$ cat config.mk
export PLATFORM = asap7
export DESIGN_NAME = extensor_imediato
export DESIGN_NICKNAME = d
export VERILOG_FILES = /design/src/rtl/extensor_pkg.sv /design/src/rtl/extensor_sinal.sv /design/src/rtl/extensor_imediato.sv
export SDC_FILE = /design/constraint.sdc
export NUM_CORES = 1
export LEC_CHECK = 0
export BUFFER_PORTS_ARGS = -buffer_cell BUFx2_ASAP7_75t_R
export CORE_MARGIN = 1
export CORE_UTILIZATION = 58
export CORNER = WC
export DETAILED_ROUTE_END_ITERATION = 7
export GPL_ROUTABILITY_DRIVEN = 1
export GPL_TIMING_DRIVEN = 0
export HOLD_SLACK_MARGIN = 3.0
export PLACE_DENSITY = 0.81
export SYNTH_ARGS = -nofsm -noshare
export SYNTH_HDL_FRONTEND = slang
export SYNTH_SLANG_ARGS = --single-unit
$ cat constraint.sdc
# times in ps, capacitances in fF
create_clock -name clock -period 570 [get_ports clock]
set_clock_uncertainty 10 [all_clocks]
set_input_delay 114 -clock clock [delete_from_list [all_inputs] [get_ports clock]]
set_output_delay 114 -clock clock [all_outputs]
set_load 1 [all_outputs]
$ cat src/rtl/extensor_pkg.sv
// Shared constants, FSM state type and sizing helper
// for the chunked immediate extender.
package extensor_pkg;

  localparam logic [1:0] MODO_ZERO  = 2'b00;
  localparam logic [1:0] MODO_SINAL = 2'b01;
  localparam logic [1:0] MODO_NEGA  = 2'b10;

  typedef enum logic [1:0] {
    OCIOSO,
    ACUMULA,
    RESULTADO
  } estado_t;

  function automatic int clog2(input int v);
    int r;
    r = 0;
    while ((1 << r) < v) r++;
    return r;
  endfunction

endpackage

$ cat src/rtl/extensor_sinal.sv
// Extends the low n bits of acc to OUT_W bits
// (zero, sign, or sign then two's-complement negate).
module extensor_sinal
  import extensor_pkg::*;
#(
  parameter int OUT_W = 8,
  parameter int NW    = 4
) (
  input  logic [OUT_W-1:0] acc,
  input  logic [NW-1:0]    n,
  input  logic [1:0]       modo,
  output logic [OUT_W-1:0] y
);

  logic [OUT_W-1:0] x;
  logic             sb;
  logic             sinal;

  assign sinal = (modo == MODO_SINAL) || (modo == MODO_NEGA);

  always_comb begin
    sb = 1'b0;
    x  = '0;
    for (int i = 0; i < OUT_W; i++) begin
      if (i == int'(n) - 1) sb = acc[i];
    end
    for (int i = 0; i < OUT_W; i++) begin
      x[i] = (i < int'(n)) ? acc[i] : (sb & sinal);
    end
    y = (modo == MODO_NEGA) ? (~x + OUT_W'(1)) : x;
  end

endmodule

$ cat src/rtl/extensor_imediato.sv
// Accumulates IN_W-bit immediate chunks MSB-first and
// presents the extended OUT_W-bit result via valid/ready.
module extensor_imediato
  import extensor_pkg::*;
#(
  parameter int IN_W       = 3,
  parameter int OUT_W      = 8,
  parameter int MAX_CHUNKS = 4
) (
  input  logic             clock,
  input  logic             reset,
  input  logic             valido_entrada,
  output logic             pronto_entrada,
  input  logic [IN_W-1:0]  entrada,
  input  logic             ultimo,
  input  logic [1:0]       modo,
  output logic             valido_saida,
  input  logic             pronto_saida,
  output logic [OUT_W-1:0] saida,
  output logic             estouro
);

  localparam int MAX_BITS = MAX_CHUNKS * IN_W;
  localparam int NB_W     = clog2(MAX_BITS + 1);
  localparam int NW       = clog2(OUT_W + 1);

  estado_t                 estado;
  logic [OUT_W-1:0]        acc;
  logic [OUT_W-1:0]        acc_nxt;
  logic [OUT_W+IN_W-1:0]   cat;
  logic [NB_W-1:0]         nbits;
  logic [NB_W-1:0]         nbits_nxt;
  logic [NB_W:0]           soma;
  logic                    estouro_nxt;
  logic [1:0]              modo_q;
  logic [1:0]              modo_ef;
  logic [NW-1:0]           n;
  logic [OUT_W-1:0]        ext;
  logic                    aceita;

  assign pronto_entrada = (estado != RESULTADO);
  assign aceita = valido_entrada && pronto_entrada;

  assign cat     = {acc, entrada};
  assign acc_nxt = cat[OUT_W-1:0];

  assign soma = {1'b0, nbits} + (NB_W+1)'(IN_W);
  assign nbits_nxt = (soma > (NB_W+1)'(MAX_BITS))
                   ? NB_W'(MAX_BITS) : soma[NB_W-1:0];

  // Once past OUT_W the top bits are gone; extend from bit OUT_W-1.
  assign estouro_nxt = nbits_nxt > NB_W'(OUT_W);
  assign n = estouro_nxt ? NW'(OUT_W) : nbits_nxt[NW-1:0];

  assign modo_ef = (estado == OCIOSO) ? modo : modo_q;

  extensor_sinal #(
    .OUT_W (OUT_W),
    .NW    (NW)
  ) u_sinal (
    .acc  (acc_nxt),
    .n    (n),
    .modo (modo_ef),
    .y    (ext)
  );

  always_ff @(posedge clock or posedge reset) begin
    if (reset) begin
      estado       <= OCIOSO;
      acc          <= '0;
      nbits        <= '0;
      modo_q       <= MODO_ZERO;
      saida        <= '0;
      estouro      <= 1'b0;
      valido_saida <= 1'b0;
    end else if (aceita) begin
      acc   <= acc_nxt;
      nbits <= nbits_nxt;
      if (estado == OCIOSO) modo_q <= modo;
      if (ultimo) begin
        saida        <= ext;
        estouro      <= estouro_nxt;
        valido_saida <= 1'b1;
        estado       <= RESULTADO;
      end else begin
        estado <= ACUMULA;
      end
    end else if (estado == RESULTADO && pronto_saida) begin
      valido_saida <= 1'b0;
      acc          <= '0;
      nbits        <= '0;
      estado       <= OCIOSO;
    end
  end

endmodule
## Word level (Yosys, flattened, before mapping)

Cells that the tools add are included.
W data, S select, Z words.

- Div/mod/pow operators: 0
- Shift-type cells: 0
- Add/subtract/negate cells: 3
- Multiply operators: 0
- Bitwise gates (word level): 2
- Equal/unequal tests: 12
- Reductions and logical operators: 8
- Mux-type cells: 30
- Order comparisons: 10

Operator list:

| operator | count |
|---|---|
| $eq A4 B32 Y1 const A | 4 |
| $eq A3 B32 Y1 const A | 2 |
| $eq A2 B32 Y1 const A | 1 |
| $logic_not A32 Y1 | 1 |
| $mux W1 | 19 |
| $lt A3 B4 Y1 const A | 4 |
| $mux W4 | 4 |
| $mux W5 | 2 |
| $add A8 B1 Y8 const B | 1 |
| $lt A1 B4 Y1 const A | 2 |
| $lt A2 B4 Y1 const A | 2 |
| $mux W2 | 4 |
| $mux W8 | 1 |
| $not A8 Y8 | 1 |
| $add A4 B2 Y5 const B | 1 |
| $gt A5 B4 Y1 const B | 1 |
| $sub A4 B1 Y5 const B | 1 |
| $eq A2 B2 Y1 const B | 2 |
| $gt A4 B4 Y1 const B | 1 |
| $ne A2 B2 Y1 const B | 2 |
| $reduce_and A2 Y1 | 2 |
| $eq A2 B1 Y1 const B | 1 |
| $logic_and A1 B1 Y1 | 2 |
| $logic_not A2 Y1 | 1 |
| other kinds (3) | 3 |

- Bits in writable memories: 0
- Word-level logic and storage cells: 72
- Latch bits: 0
- Bits in registers: 23
- ROM bits: 0
- Input bits: 10
- Memories: 0

## Longest topological paths before layout

Gate-level depths: netlist of run 1.

- Depth in word-level cells: 20
- Gate-level depth with buffers: 8
- Gate-level depth less buffers: 6

## By module

Synthesis of run 1 repeated with hierarchy kept, for this count alone.

- Cell total of the unflattened synthesis: 202
- Area total of the unflattened synthesis: 25.894 um^2

By module, submodules not included:

| module | sequential area each (um^2) | area each (um^2) | cells an instance | times used |
|---|---|---|---|---|
| extensor_imediato | 8.719 | 17.175 | 119 | 1 |
| extensor_sinal | 0.000 | 8.719 | 83 | 1 |

## Worst setup path after synthesis of run 1

OpenSTA, ideal clock, no wires.

- Path type: register to register
- Start point: register nbits[1]
- End point: register saida[6]
- Cell stages (with the launch flop): 9
- Arrival: 397.1 ps
- Slack: 127.8 ps
- Data required time: 524.9 ps
- Cell sequence: DFFASRHQNx1 -> BUFx6f -> AND3x1 -> OA21x2 -> OA211x2 -> BUFx6f -> OAI22x1 -> OA211x2 -> OA31x2

- Word-level cells in the longest chain between the ends: 20

RTL lines:

| item | line | RTL |
|---|---|---|
| start, declared | extensor_imediato.sv:31 | `logic [NB_W-1:0] nbits;` |
| start signal, assigned | extensor_imediato.sv:78 | `nbits <= nbits_nxt;` |
| $add A4 B2 Y5 * | extensor_imediato.sv:47 | `assign soma = {1'b0, nbits} + (NB_W+1)'(IN_W);` |
| $gt A5 B4 Y1 | extensor_imediato.sv:48 | `assign nbits_nxt = (soma > (NB_W+1)'(MAX_BITS))` |
| $mux W4 * | extensor_imediato.sv:49 | `? NB_W'(MAX_BITS) : soma[NB_W-1:0];` |
| $gt A4 B4 Y1 | extensor_imediato.sv:52 | `assign estouro_nxt = nbits_nxt > NB_W'(OUT_W);` |
| $mux W4 * | extensor_imediato.sv:53 | `assign n = estouro_nxt ? NW'(OUT_W) : nbits_nxt[NW-1:0];` |
| $sub A4 B1 Y5 | extensor_sinal.sv:25 | `if (i == int'(n) - 1) sb = acc[i];` |
| $logic_not A32 Y1 | extensor_sinal.sv:25 |  |
| $mux W1 (8 in series) | extensor_sinal.sv:25 |  |
| $and A1 B1 Y1 | extensor_sinal.sv:28 | `x[i] = (i < int'(n)) ? acc[i] : (sb & sinal);` |
| $mux W1 | extensor_sinal.sv:28 |  |
| $not A8 Y8 | extensor_sinal.sv:30 | `y = (modo == MODO_NEGA) ? (~x + OUT_W'(1)) : x;` |
| $add A8 B1 Y8 | extensor_sinal.sv:30 |  |
| $mux W8 * | extensor_sinal.sv:30 |  |
| end signal, assigned | extensor_imediato.sv:81 | `saida <= ext;` |
| end, declared | extensor_imediato.sv:19 | `output logic [OUT_W-1:0] saida,` |

Every way passes the cells marked *; elsewhere a longest branch is shown, timed or not.
A chain may end at the register's enable or synchronous reset.

## Final worst setup path of run 1

- Start point: register nbits[2]
- End point: register saida[6]

Same word-level chain as after synthesis.

==> results of run 1 <==
sequential cells by signal (all words and copies together) (netlist names):
| signal | flops |
|---|---|
| saida | 8 |
| estado | 2 |
| modo_q | 2 |
| acc | 5 |
| nbits | 4 |
| estouro | 1 |
| valido_saida | 1 |
layer usage:
layer,share of wire,vias to the layer above,GRT usage,wire length [µm]
M2,0.33,925,0.155,137
M1,-,649,-,-
M7,0,-,0,0
M3,0.54,82,0.176,224
M4,0.087,12,0.0175,36
M5,0.032,0,0.0273,13
M6,0,0,0,0
report_power, final:
| group | internal [W] | switching, W | total (W) |
|---|---|---|---|
| clock | 0.00000558 | 0.0000114 | 0.0000169 |
| combinational | 0.0000696 | 0.0000626 | 0.000132 |
| sequential | 0.0000537 | 0.00000887 | 0.0000626 |
| total | 0.000129 | 0.0000828 | 0.000212 |
stage by stage:
stage               setup WS [ps]  hold slack (ps)  cells  total power (W)
floorplan                     128             70.7    192         0.000176
global placement              113             74.0    258         0.000193
detailed placement            107             74.5    258         0.000195
CTS                           101             56.1    262         0.000212
global route                 89.7             37.3    264         0.000220
finish                       98.1             39.0    264         0.000212
worst min path at each step:
stage                     depth (start not counted)     from         to
after floorplan                                   1  estouro    estouro
after global placement                            1  estouro    estouro
after detailed placement                          1  estouro    estouro
after CTS                                         3  modo[1]  modo_q[1]
after global routing                              2    reset    estouro
final                                             2    reset    estouro
critical path, cell delays in order, from the launching register on:
cell,delay (ps)
DFFASRHQNx1,116
BUFx3,53
AO21x1,44
NAND2x1,18
AO221x1,67
OA31x2,57
OA211x2,42
OA31x2,38
final cells by class:
type / instances / share of cell area
Multi-Input combinational cell: 113 / 0.452
Clock buffer: 4 / 0.0106
Timing Repair Buffer: 22 / 0.0634
Tie cell: 23 / 0.0365
Sequential cell: 23 / 0.316
Buffer: 11 / 0.0375
Tap cell: 46 / 0.0486
Inverter: 22 / 0.0349
cell families (layout without fill, tap and decap cells):
group                  Yosys count  count (layout)  synth area share
AO/OA/AOI/OAI                   57              57             0.292
AND/OR/NAND/NOR                 49              49             0.196
buffers and inverters           33              59            0.0859
flip-flops                      23              23             0.375
XOR/XNOR                         7               7            0.0496
other                            1              23           0.00188
placed cells by master, fill, tap and decap left out, types with 2 or more instances in the layout:
cell          n
AO32x1        4
OAI22x1       3
AO21x1       20
BUFx6f        5
NOR2x1        5
INVx1        22
OAI21x1       3
OA22x2        2
AND3x1        7
XNOR2x2       4
OA211x2       3
AO221x1       3
AOI21x1       5
OA21x2        8
OR4x1         2
BUFx2        31
DFFASRHQNx1  23
OA31x2        3
NAND2x1      12
XNOR2x1       2
NOR3x1        2
AND2x2       13
TIEHIx1      23
OR3x1         6
==> flow_summary.json, run 1 <==
{
  "grt_use_total": 0.0777,
  "rows": 23,
  "finalHoldViolations": 0,
  "grt_max_degree": 24,
  "grt_pass1_wl_um": 683,
  "start_util": 0.597,
  "cts_resized": 0,
  "netlist_area_um2": 23.2,
  "die_y_um": 8.33,
  "die_x_um": 8.33,
  "setup_viol": 0,
  "ys.flop_type": "DFFASRHQNx1",
  "status": "complete, no violations",
  "hpwl_um": 324,
  "crit_end": "saida[6]",
  "postCtsSetupBuffers": 0,
  "first_pass_iters": 2,
  "synth_common_cells": "DFFASRHQNx1 (23), INVx1 (22), AO21x1 (20)",
  "critPathArrivalTime_ps": 509,
  "grt_pass1_vias": 1563,
  "htreeDepth": 1,
  "cts_sinks": 23,
  "cts_buffers": 3,
  "r2r.worst_path.cells": 7,
  "r2r_start": "nbits[2]",
  "avgSynthCellArea_um2": 0.137,
  "area_growth_pct": 18.7,
  "ios": 21,
  "drive_above_1_share": 0.344,
  "rsz0062_at_grt": "false",
  "drv_slew": 0,
  "critical_path_class": "flip-flop to flip-flop",
  "path_max_fanout": 10,
  "start_kind": "flip-flop",
  "fin_setup_tns_ps": 0,
  "cp.required_ps": 607,
  "hold_class": "input pin to async pin",
  "grt_overflow": 0,
  "drtIter0Drc": 40,
  "clockBufferDepth": 2,
  "powerDensity_nw_per_um2": 7680,
  "p_leak_nw": 241,
  "min_period_ps": 472,
  "synth.distinct_cells": 31,
  "worst-r2r-setup-slack_ps": 98,
  "yosysMostFrequentCell": "DFFASRHQNx1",
  "yosysTopAreaCellShare": 0.375,
  "drc_errors": 0,
  "antenna_left": 0,
  "drv_cap": 0,
  "relSlewSlack": 0.661,
  "fmax_mhz": 2120,
  "gp_congestion": 0.472,
  "synth-async-reset-ratio": 1.00,
  "startpoint": "nbits[2]",
  "nFillCells": 202,
  "dpl_cell_area_um2": 27.0,
  "clk_latency_ps": 74,
  "routed_wl_um": 412,
  "synth-seq-area-share": 0.375,
  "clk_transition_reported_paths_ps": 63,
  "wl_per_cell_um": 1.56,
  "utilization": 0.709,
  "synth_area_leaders": "DFFASRHQNx1 (38%), AO21x1 (7.5%), AND2x2 (4.9%), NAND2x1 (4.5%), INVx1 (4.1%)",
  "yosysWarnings": 1,
  "vias": 1668,
  "root_buffer": "BUFx2",
  "syn_inst": 170,
  "coreArea_um2": 38.9,
  "worstMarginPinSlew_ps": 109,
  "multiInputGateArea_um2": 12.5,
  "routed_via_density": 6.32,
  "holdBufCountCts": 0,
  "r2r-end": "saida[6]",
  "diodes": 0,
  "end_kind": "flip-flop",
  "dieArea_um2": 69.4,
  "ys_seq_elements": 23,
  "yosysTopAreaCell": "DFFASRHQNx1",
  "port_buffers": 20,
  "seqCellArea_um2": 8.72,
  "post-route-period-util": 0.828,
  "stdcell_area_um2": 27.6,
  "nets": 229,
  "peakVddDrop_uv": 2670,
  "cts_tree": "done"
}
Note: power is estimated with default switching activity, not from simulation.
==> inputs of run 2 (changes only) <==
- CORE_UTILIZATION: 58 -> 53
- PLACE_DENSITY: 0.81 -> 0.78
- clock period: 570 -> 408 ps (I/O delays scaled with it)
==> flow_summary.json, run 2 (synthesized netlist as in run 1, its figures left out) <==
{
  "relSlewSlack": 0.682,
  "critical_path_class": "flip-flop to flip-flop",
  "drv_slew": 0,
  "rows": 24,
  "start_kind": "flip-flop",
  "dp_cells": 260,
  "nFillCells": 225,
  "end_kind": "flip-flop",
  "critPathArrivalTime_ps": 514,
  "antenna_left": 0,
  "routed_via_density": 6.29,
  "clockBufferDepth": 2,
  "routed_wl_um": 462,
  "grt_pass1_vias": 1627,
  "peakVddDrop_uv": 2140,
  "cts_sinks": 23,
  "drc_errors": 0,
  "fin_setup_tns_ps": -175,
  "first_pass_iters": 3,
  "cts_tree": "done",
  "drtIter0Drc": 59,
  "top_regs": "saida: 8 flops, acc: 5 flops, nbits: 4 flops",
  "port_buffers": 20,
  "coreArea_um2": 42.7,
  "drv_cap": 0,
  "final_cell_mix": "BUFx2 (40), DFFASRHQNx1 (23), TIEHIx1 (23), AO21x1 (20), INVx1 (19)",
  "ios": 21,
  "largest_reg_flops": 8,
  "status": "complete, but fails checks",
  "fmax_mhz": 2220,
  "hold_class": "input pin to flip-flop",
  "clk_transition_reported_paths_ps": 68,
  "worstMarginPinSlew_ps": 102,
  "grt_overflow": 0,
  "grt_use_total": 0.0743,
  "grt_pass1_wl_um": 723,
  "start_util": 0.544,
  "nets": 249,
  "post-route-worst-setup-slack_ps": -42.0,
  "path_max_fanout": 6,
  "vias": 1800,
  "cp.required_ps": 472,
  "htreeDepth": 1,
  "wl_per_cell_um": 1.62,
  "setup_viol": 6,
  "regMostFlops": "saida",
  "area_growth_pct": 29.1,
  "grt_max_degree": 24,
  "power.total_w": 0.000334,
  "post-route-period-util": 1.10,
  "drive_above_1_share": 0.437,
  "rsz0062_at_grt": "true",
  "die_y_um": 8.62,
  "cts_buffers": 3,
  "finalHoldViolations": 0,
  "diodes": 0,
  "powerDensity_nw_per_um2": 11100,
  "violations": "negative setup slack",
  "clk_latency_ps": 76,
  "dieArea_um2": 74.3,
  "layout_commonest_cell": "BUFx2",
  "min_period_ps": 450,
  "die_x_um": 8.62,
  "p_leak_nw": 281,
  "gp_congestion": 0.501,
  "fin_cells": 286,
  "root_buffer": "BUFx2",
  "hpwl_um": 328
}
[run 2: cell types whose count changed in the layout (fill, tap and decap cells not counted), sizes merged]
cell,delta
BUF,+20
[run 2: critical path, stage by stage (launching register included)]
cell and delay (ps):
DFFASRHQNx1 113, BUFx6f 40, AND3x1 26, OA21x2 35, OA211x2 66, BUFx6f 36, OA22x2 39, AO221x1 51
AO31x2 31
[run 2: power by group]
part           switching, W  internal (W)   total, W
clock network     0.0000169     0.0000140  0.0000309
registers         0.0000111     0.0000750  0.0000861
logic             0.0000997      0.000117   0.000217
total              0.000128      0.000206   0.000334
[run 2: final timing paths]
check	start	endpoint	slack [ps]	cells past startpoint
min reg2reg	estouro	estouro	73	1
max reg2reg	nbits[1]	saida[7]	-42	8
max	nbits[1]	saida[7]	-42	8
max in group asynchronous	reset	saida[7]	229	5
min in group asynchronous	reset	saida[2]	27	3
min	modo[1]	modo_q[1]	23	3
[run 2: per-stage QoR]
stage	hold WS, ps	setup slack, ps	area, µm²	util
3_5_place_dp	76.4	-50.2	27.2	0.637
2_1_floorplan	70.7	-29.9	24.3	-
6_report	22.7	-42.0	30.0	0.703
3_3_place_gp	74.3	-47.1	27.2	0.637
5_1_grt	19.6	-44.6	30.0	0.703
4_1_cts	22.1	-41.6	28.6	0.671
[run 2: per-layer routing]
metal	share of wire	track usage	wire length [µm]
M7	0	0	0
M6	0	0	0
M5	0.030	0.0245	14
M4	0.089	0.0180	41
M3	0.54	0.162	250
M2	0.34	0.155	155
[run 2: final cells by class]
class	count	area, µm²	area share
buffer	10	0.948	0.0316
clock buffer	4	0.423	0.0141
inverter	22	1.01	0.0335
multi-input combinational	113	13.0	0.433
sequential	23	8.72	0.291
tap	48	1.40	0.0466
tie	23	1.01	0.0335
timing repair buffer	43	3.50	0.117
[run 2: timing repair]
item,CTS,global route
gates cloned,0,0
endpoints found under the setup margin,11,8
setup buffers,13,7
hold endpoints to repair,0,6
pin swaps,6,12
hold buffers,0,1
gates resized for setup,3,11
==> inputs of run 3 (changes only) <==
- ABC_AREA: not set -> 1
- CORE_ASPECT_RATIO: not set -> 0.75
- CORE_UTILIZATION: 53 -> 52
- PLACE_DENSITY: 0.78 -> 0.77
==> flow_summary.json, run 3 <==
{
  "netlist_area_um2": 22.3,
  "htreeDepth": 1,
  "hold_class": "input pin to flip-flop",
  "layout_commonest_cell": "BUFx2",
  "clk_transition_reported_paths_ps": 65,
  "nFillCells": 211,
  "regMostFlops": "saida",
  "ys_seq_elements": 23,
  "avgSynthCellArea_um2": 0.129,
  "fmax_mhz": 2060,
  "largest_reg_flops": 8,
  "area_growth_pct": 30.3,
  "top_regs": "saida: 8 flops, acc: 5 flops, nbits: 4 flops",
  "utilization": 0.717,
  "powerDensity_nw_per_um2": 10600,
  "ys.flop_type": "DFFASRHQNx1",
  "post-route-worst-setup-slack_ps": -77.9,
  "violations": "negative setup slack",
  "wl_per_cell_um": 1.68,
  "setup_viol": 9,
  "final_cell_mix": "BUFx2 (45), INVx1 (27), DFFASRHQNx1 (23), TIEHIx1 (23), NOR2x1 (18)",
  "synth-seq-area-share": 0.391,
  "critical-path-max-stage-delay_ps": 107,
  "start_kind": "flip-flop",
  "dieArea_um2": 73.4,
  "wirelength_m2_um": 164,
  "rows": 20,
  "dr_wl_m3_um": 259,
  "grt_overflow": 0,
  "synth-async-reset-ratio": 1.00,
  "drive_above_1_share": 0.351,
  "rsz0062_at_grt": "true",
  "dp_cells": 255,
  "yosysTopAreaCell": "DFFASRHQNx1",
  "synth.distinct_cells": 26,
  "synth_common_cells": "INVx1 (31), DFFASRHQNx1 (23), NOR2x1 (18)",
  "nets": 256,
  "syn_inst": 173,
  "drtIter0Drc": 28,
  "critPathArrivalTime_ps": 533,
  "cts_tree": "done",
  "port_buffers": 20,
  "diodes": 0,
  "yosysTopAreaCellShare": 0.391,
  "power.total_w": 0.000308,
  "first_pass_iters": 3,
  "cp.required_ps": 455,
  "path_cells": "BUFx6f, AOI21x1, INVx1, NAND2x1, NAND2x1, AOI21x1, AOI21x1, OAI21x1, OAI21x1, BUFx3, XNOR2x1, AO21x1",
  "critical_path_class": "flip-flop to flip-flop",
  "root_buffer": "BUFx2",
  "grt_pass1_vias": 1578,
  "grt_max_degree": 24,
  "status": "complete, but fails checks",
  "grt_use_total": 0.0787,
  "drv_cap": 0,
  "slowest_stage": "DFFASRHQNx1",
  "clk_latency_ps": 75,
  "ios": 21,
  "dr_wl_m4_um": 46,
  "die_x_um": 9.56,
  "relSlewSlack": 0.704,
  "die_y_um": 7.67,
  "drc_errors": 0,
  "routed_via_density": 6.07,
  "yosysWarnings": 1,
  "p_leak_nw": 283,
  "fin_cells": 285,
  "gp_congestion": 0.505,
  "crit_top_cell": "AOI21x1",
  "routed_wl_um": 478,
  "end_kind": "flip-flop",
  "start_util": 0.550,
  "finalHoldViolations": 0,
  "post-route-period-util": 1.19,
  "peakVddDrop_uv": 3560,
  "synth_area_leaders": "DFFASRHQNx1 (39%), NOR2x1 (7.1%), AOI21x1 (6.3%), INVx1 (6.1%), OAI21x1 (5.8%)",
  "grt_pass1_wl_um": 726,
  "cts_sinks": 23,
  "drv_slew": 0,
  "clockBufferDepth": 2,
  "hpwl_um": 330,
  "yosysMostFrequentCell": "INVx1",
  "vias": 1731,
  "antenna_left": 0,
  "coreArea_um2": 40.5,
  "worstMarginPinSlew_ps": 94.6,
  "min_period_ps": 486,
  "whs_ps": 25.2,
  "path_max_fanout": 6,
  "cts_buffers": 3
}
==> run 3: changes by cell type after synthesis, moves of 4 or more <==
cell / before / now
AND2x2: 13 / 7
AO21x1: 20 / 14
AOI21x1: 5 / 12
INVx1: 22 / 31
NOR2x1: 5 / 18
OA21x2: 8 / 4
OAI21x1: 3 / 11
==> run 3: final timing paths <==
| path | depth (start not counted) | endpoint | from | slack, ps |
|---|---|---|---|---|
| max | 12 | saida[5] | estado[1] | -78 |
| min | 3 | saida[7] | ultimo | 25 |
| max reg2reg | 12 | saida[5] | estado[1] | -78 |
| min reg2reg | 1 | saida[4] | saida[4] | 71 |
| max in group asynchronous | 4 | acc[3] | reset | 268 |
| min in group asynchronous | 3 | estado[1] | reset | 27 |
==> run 3: per-layer routing <==
metal	share of wire	track usage
M7	0	0
M6	0	0
M5	0.015	0.00956
M4	0.096	0.0257
M3	0.54	0.171
M2	0.34	0.175
==> run 3: layout make-up <==
class | count | area [µm²] | share of cell area
inverter | 34 | 1.68 | 0.0577
multi-input combinational | 105 | 11.3 | 0.388
timing repair buffer | 46 | 3.63 | 0.125
clock buffer | 4 | 0.423 | 0.0146
tie | 23 | 1.01 | 0.0346
tap | 40 | 1.17 | 0.0401
sequential | 23 | 8.72 | 0.300
buffer | 10 | 1.15 | 0.0396
==> run 3: power by group <==
| group | internal, W | switching, W | leakage [nW] | total [W] |
|---|---|---|---|---|
| combinational | 0.0000880 | 0.000102 | 222 | 0.000190 |
| sequential | 0.0000727 | 0.0000155 | 53.7 | 0.0000882 |
| clock | 0.0000140 | 0.0000163 | 7.07 | 0.0000303 |
==> run 3: what timing repair did <==
item                                   4_1_cts  5_1_grt
endpoints found under the hold margin        0        4
resized for setup                           21        6
pin swaps                                   15       14
setup buffers                               14       10
setup endpoints to repair                   21       16
hold buffers                                 0        1
==> run 3: logic make-up (layout without fill, tap and decap cells) <==
group                     Yosys count  in the layout  share of synthesized area
DFF                                23             23                      0.391
other                               1             23                    0.00196
and+or+nand+nor                    50             50                      0.213
AOI/OAI and AO/OA                  50             50                      0.247
xor gates and xnor gates            5              5                     0.0379
buffers and inverters              44             94                      0.109
==> run 3: stage by stage <==
| stage | setup TNS (ps) | setup WS [ps] | area, µm² |
|---|---|---|---|
| 6_report | -379 | -77.9 | 29.1 |
| 2_1_floorplan | -144 | -40.1 | 23.3 |
| 4_1_cts | -369 | -71.9 | 27.9 |
| 3_3_place_gp | -449 | -61.2 | 25.9 |
| 3_5_place_dp | -556 | -68.9 | 25.9 |
| 5_1_grt | -523 | -95.0 | 29.1 |
==> run 3: worst max-delay path: cells and delay by family (launching register included) <==
family | cells | cell delay, ps
xor gates and xnor gates | 1 | 17
buffers and inverters | 3 | 97
DFF | 1 | 107
AOI/OAI and AO/OA | 6 | 187
and+or+nand+nor | 2 | 48
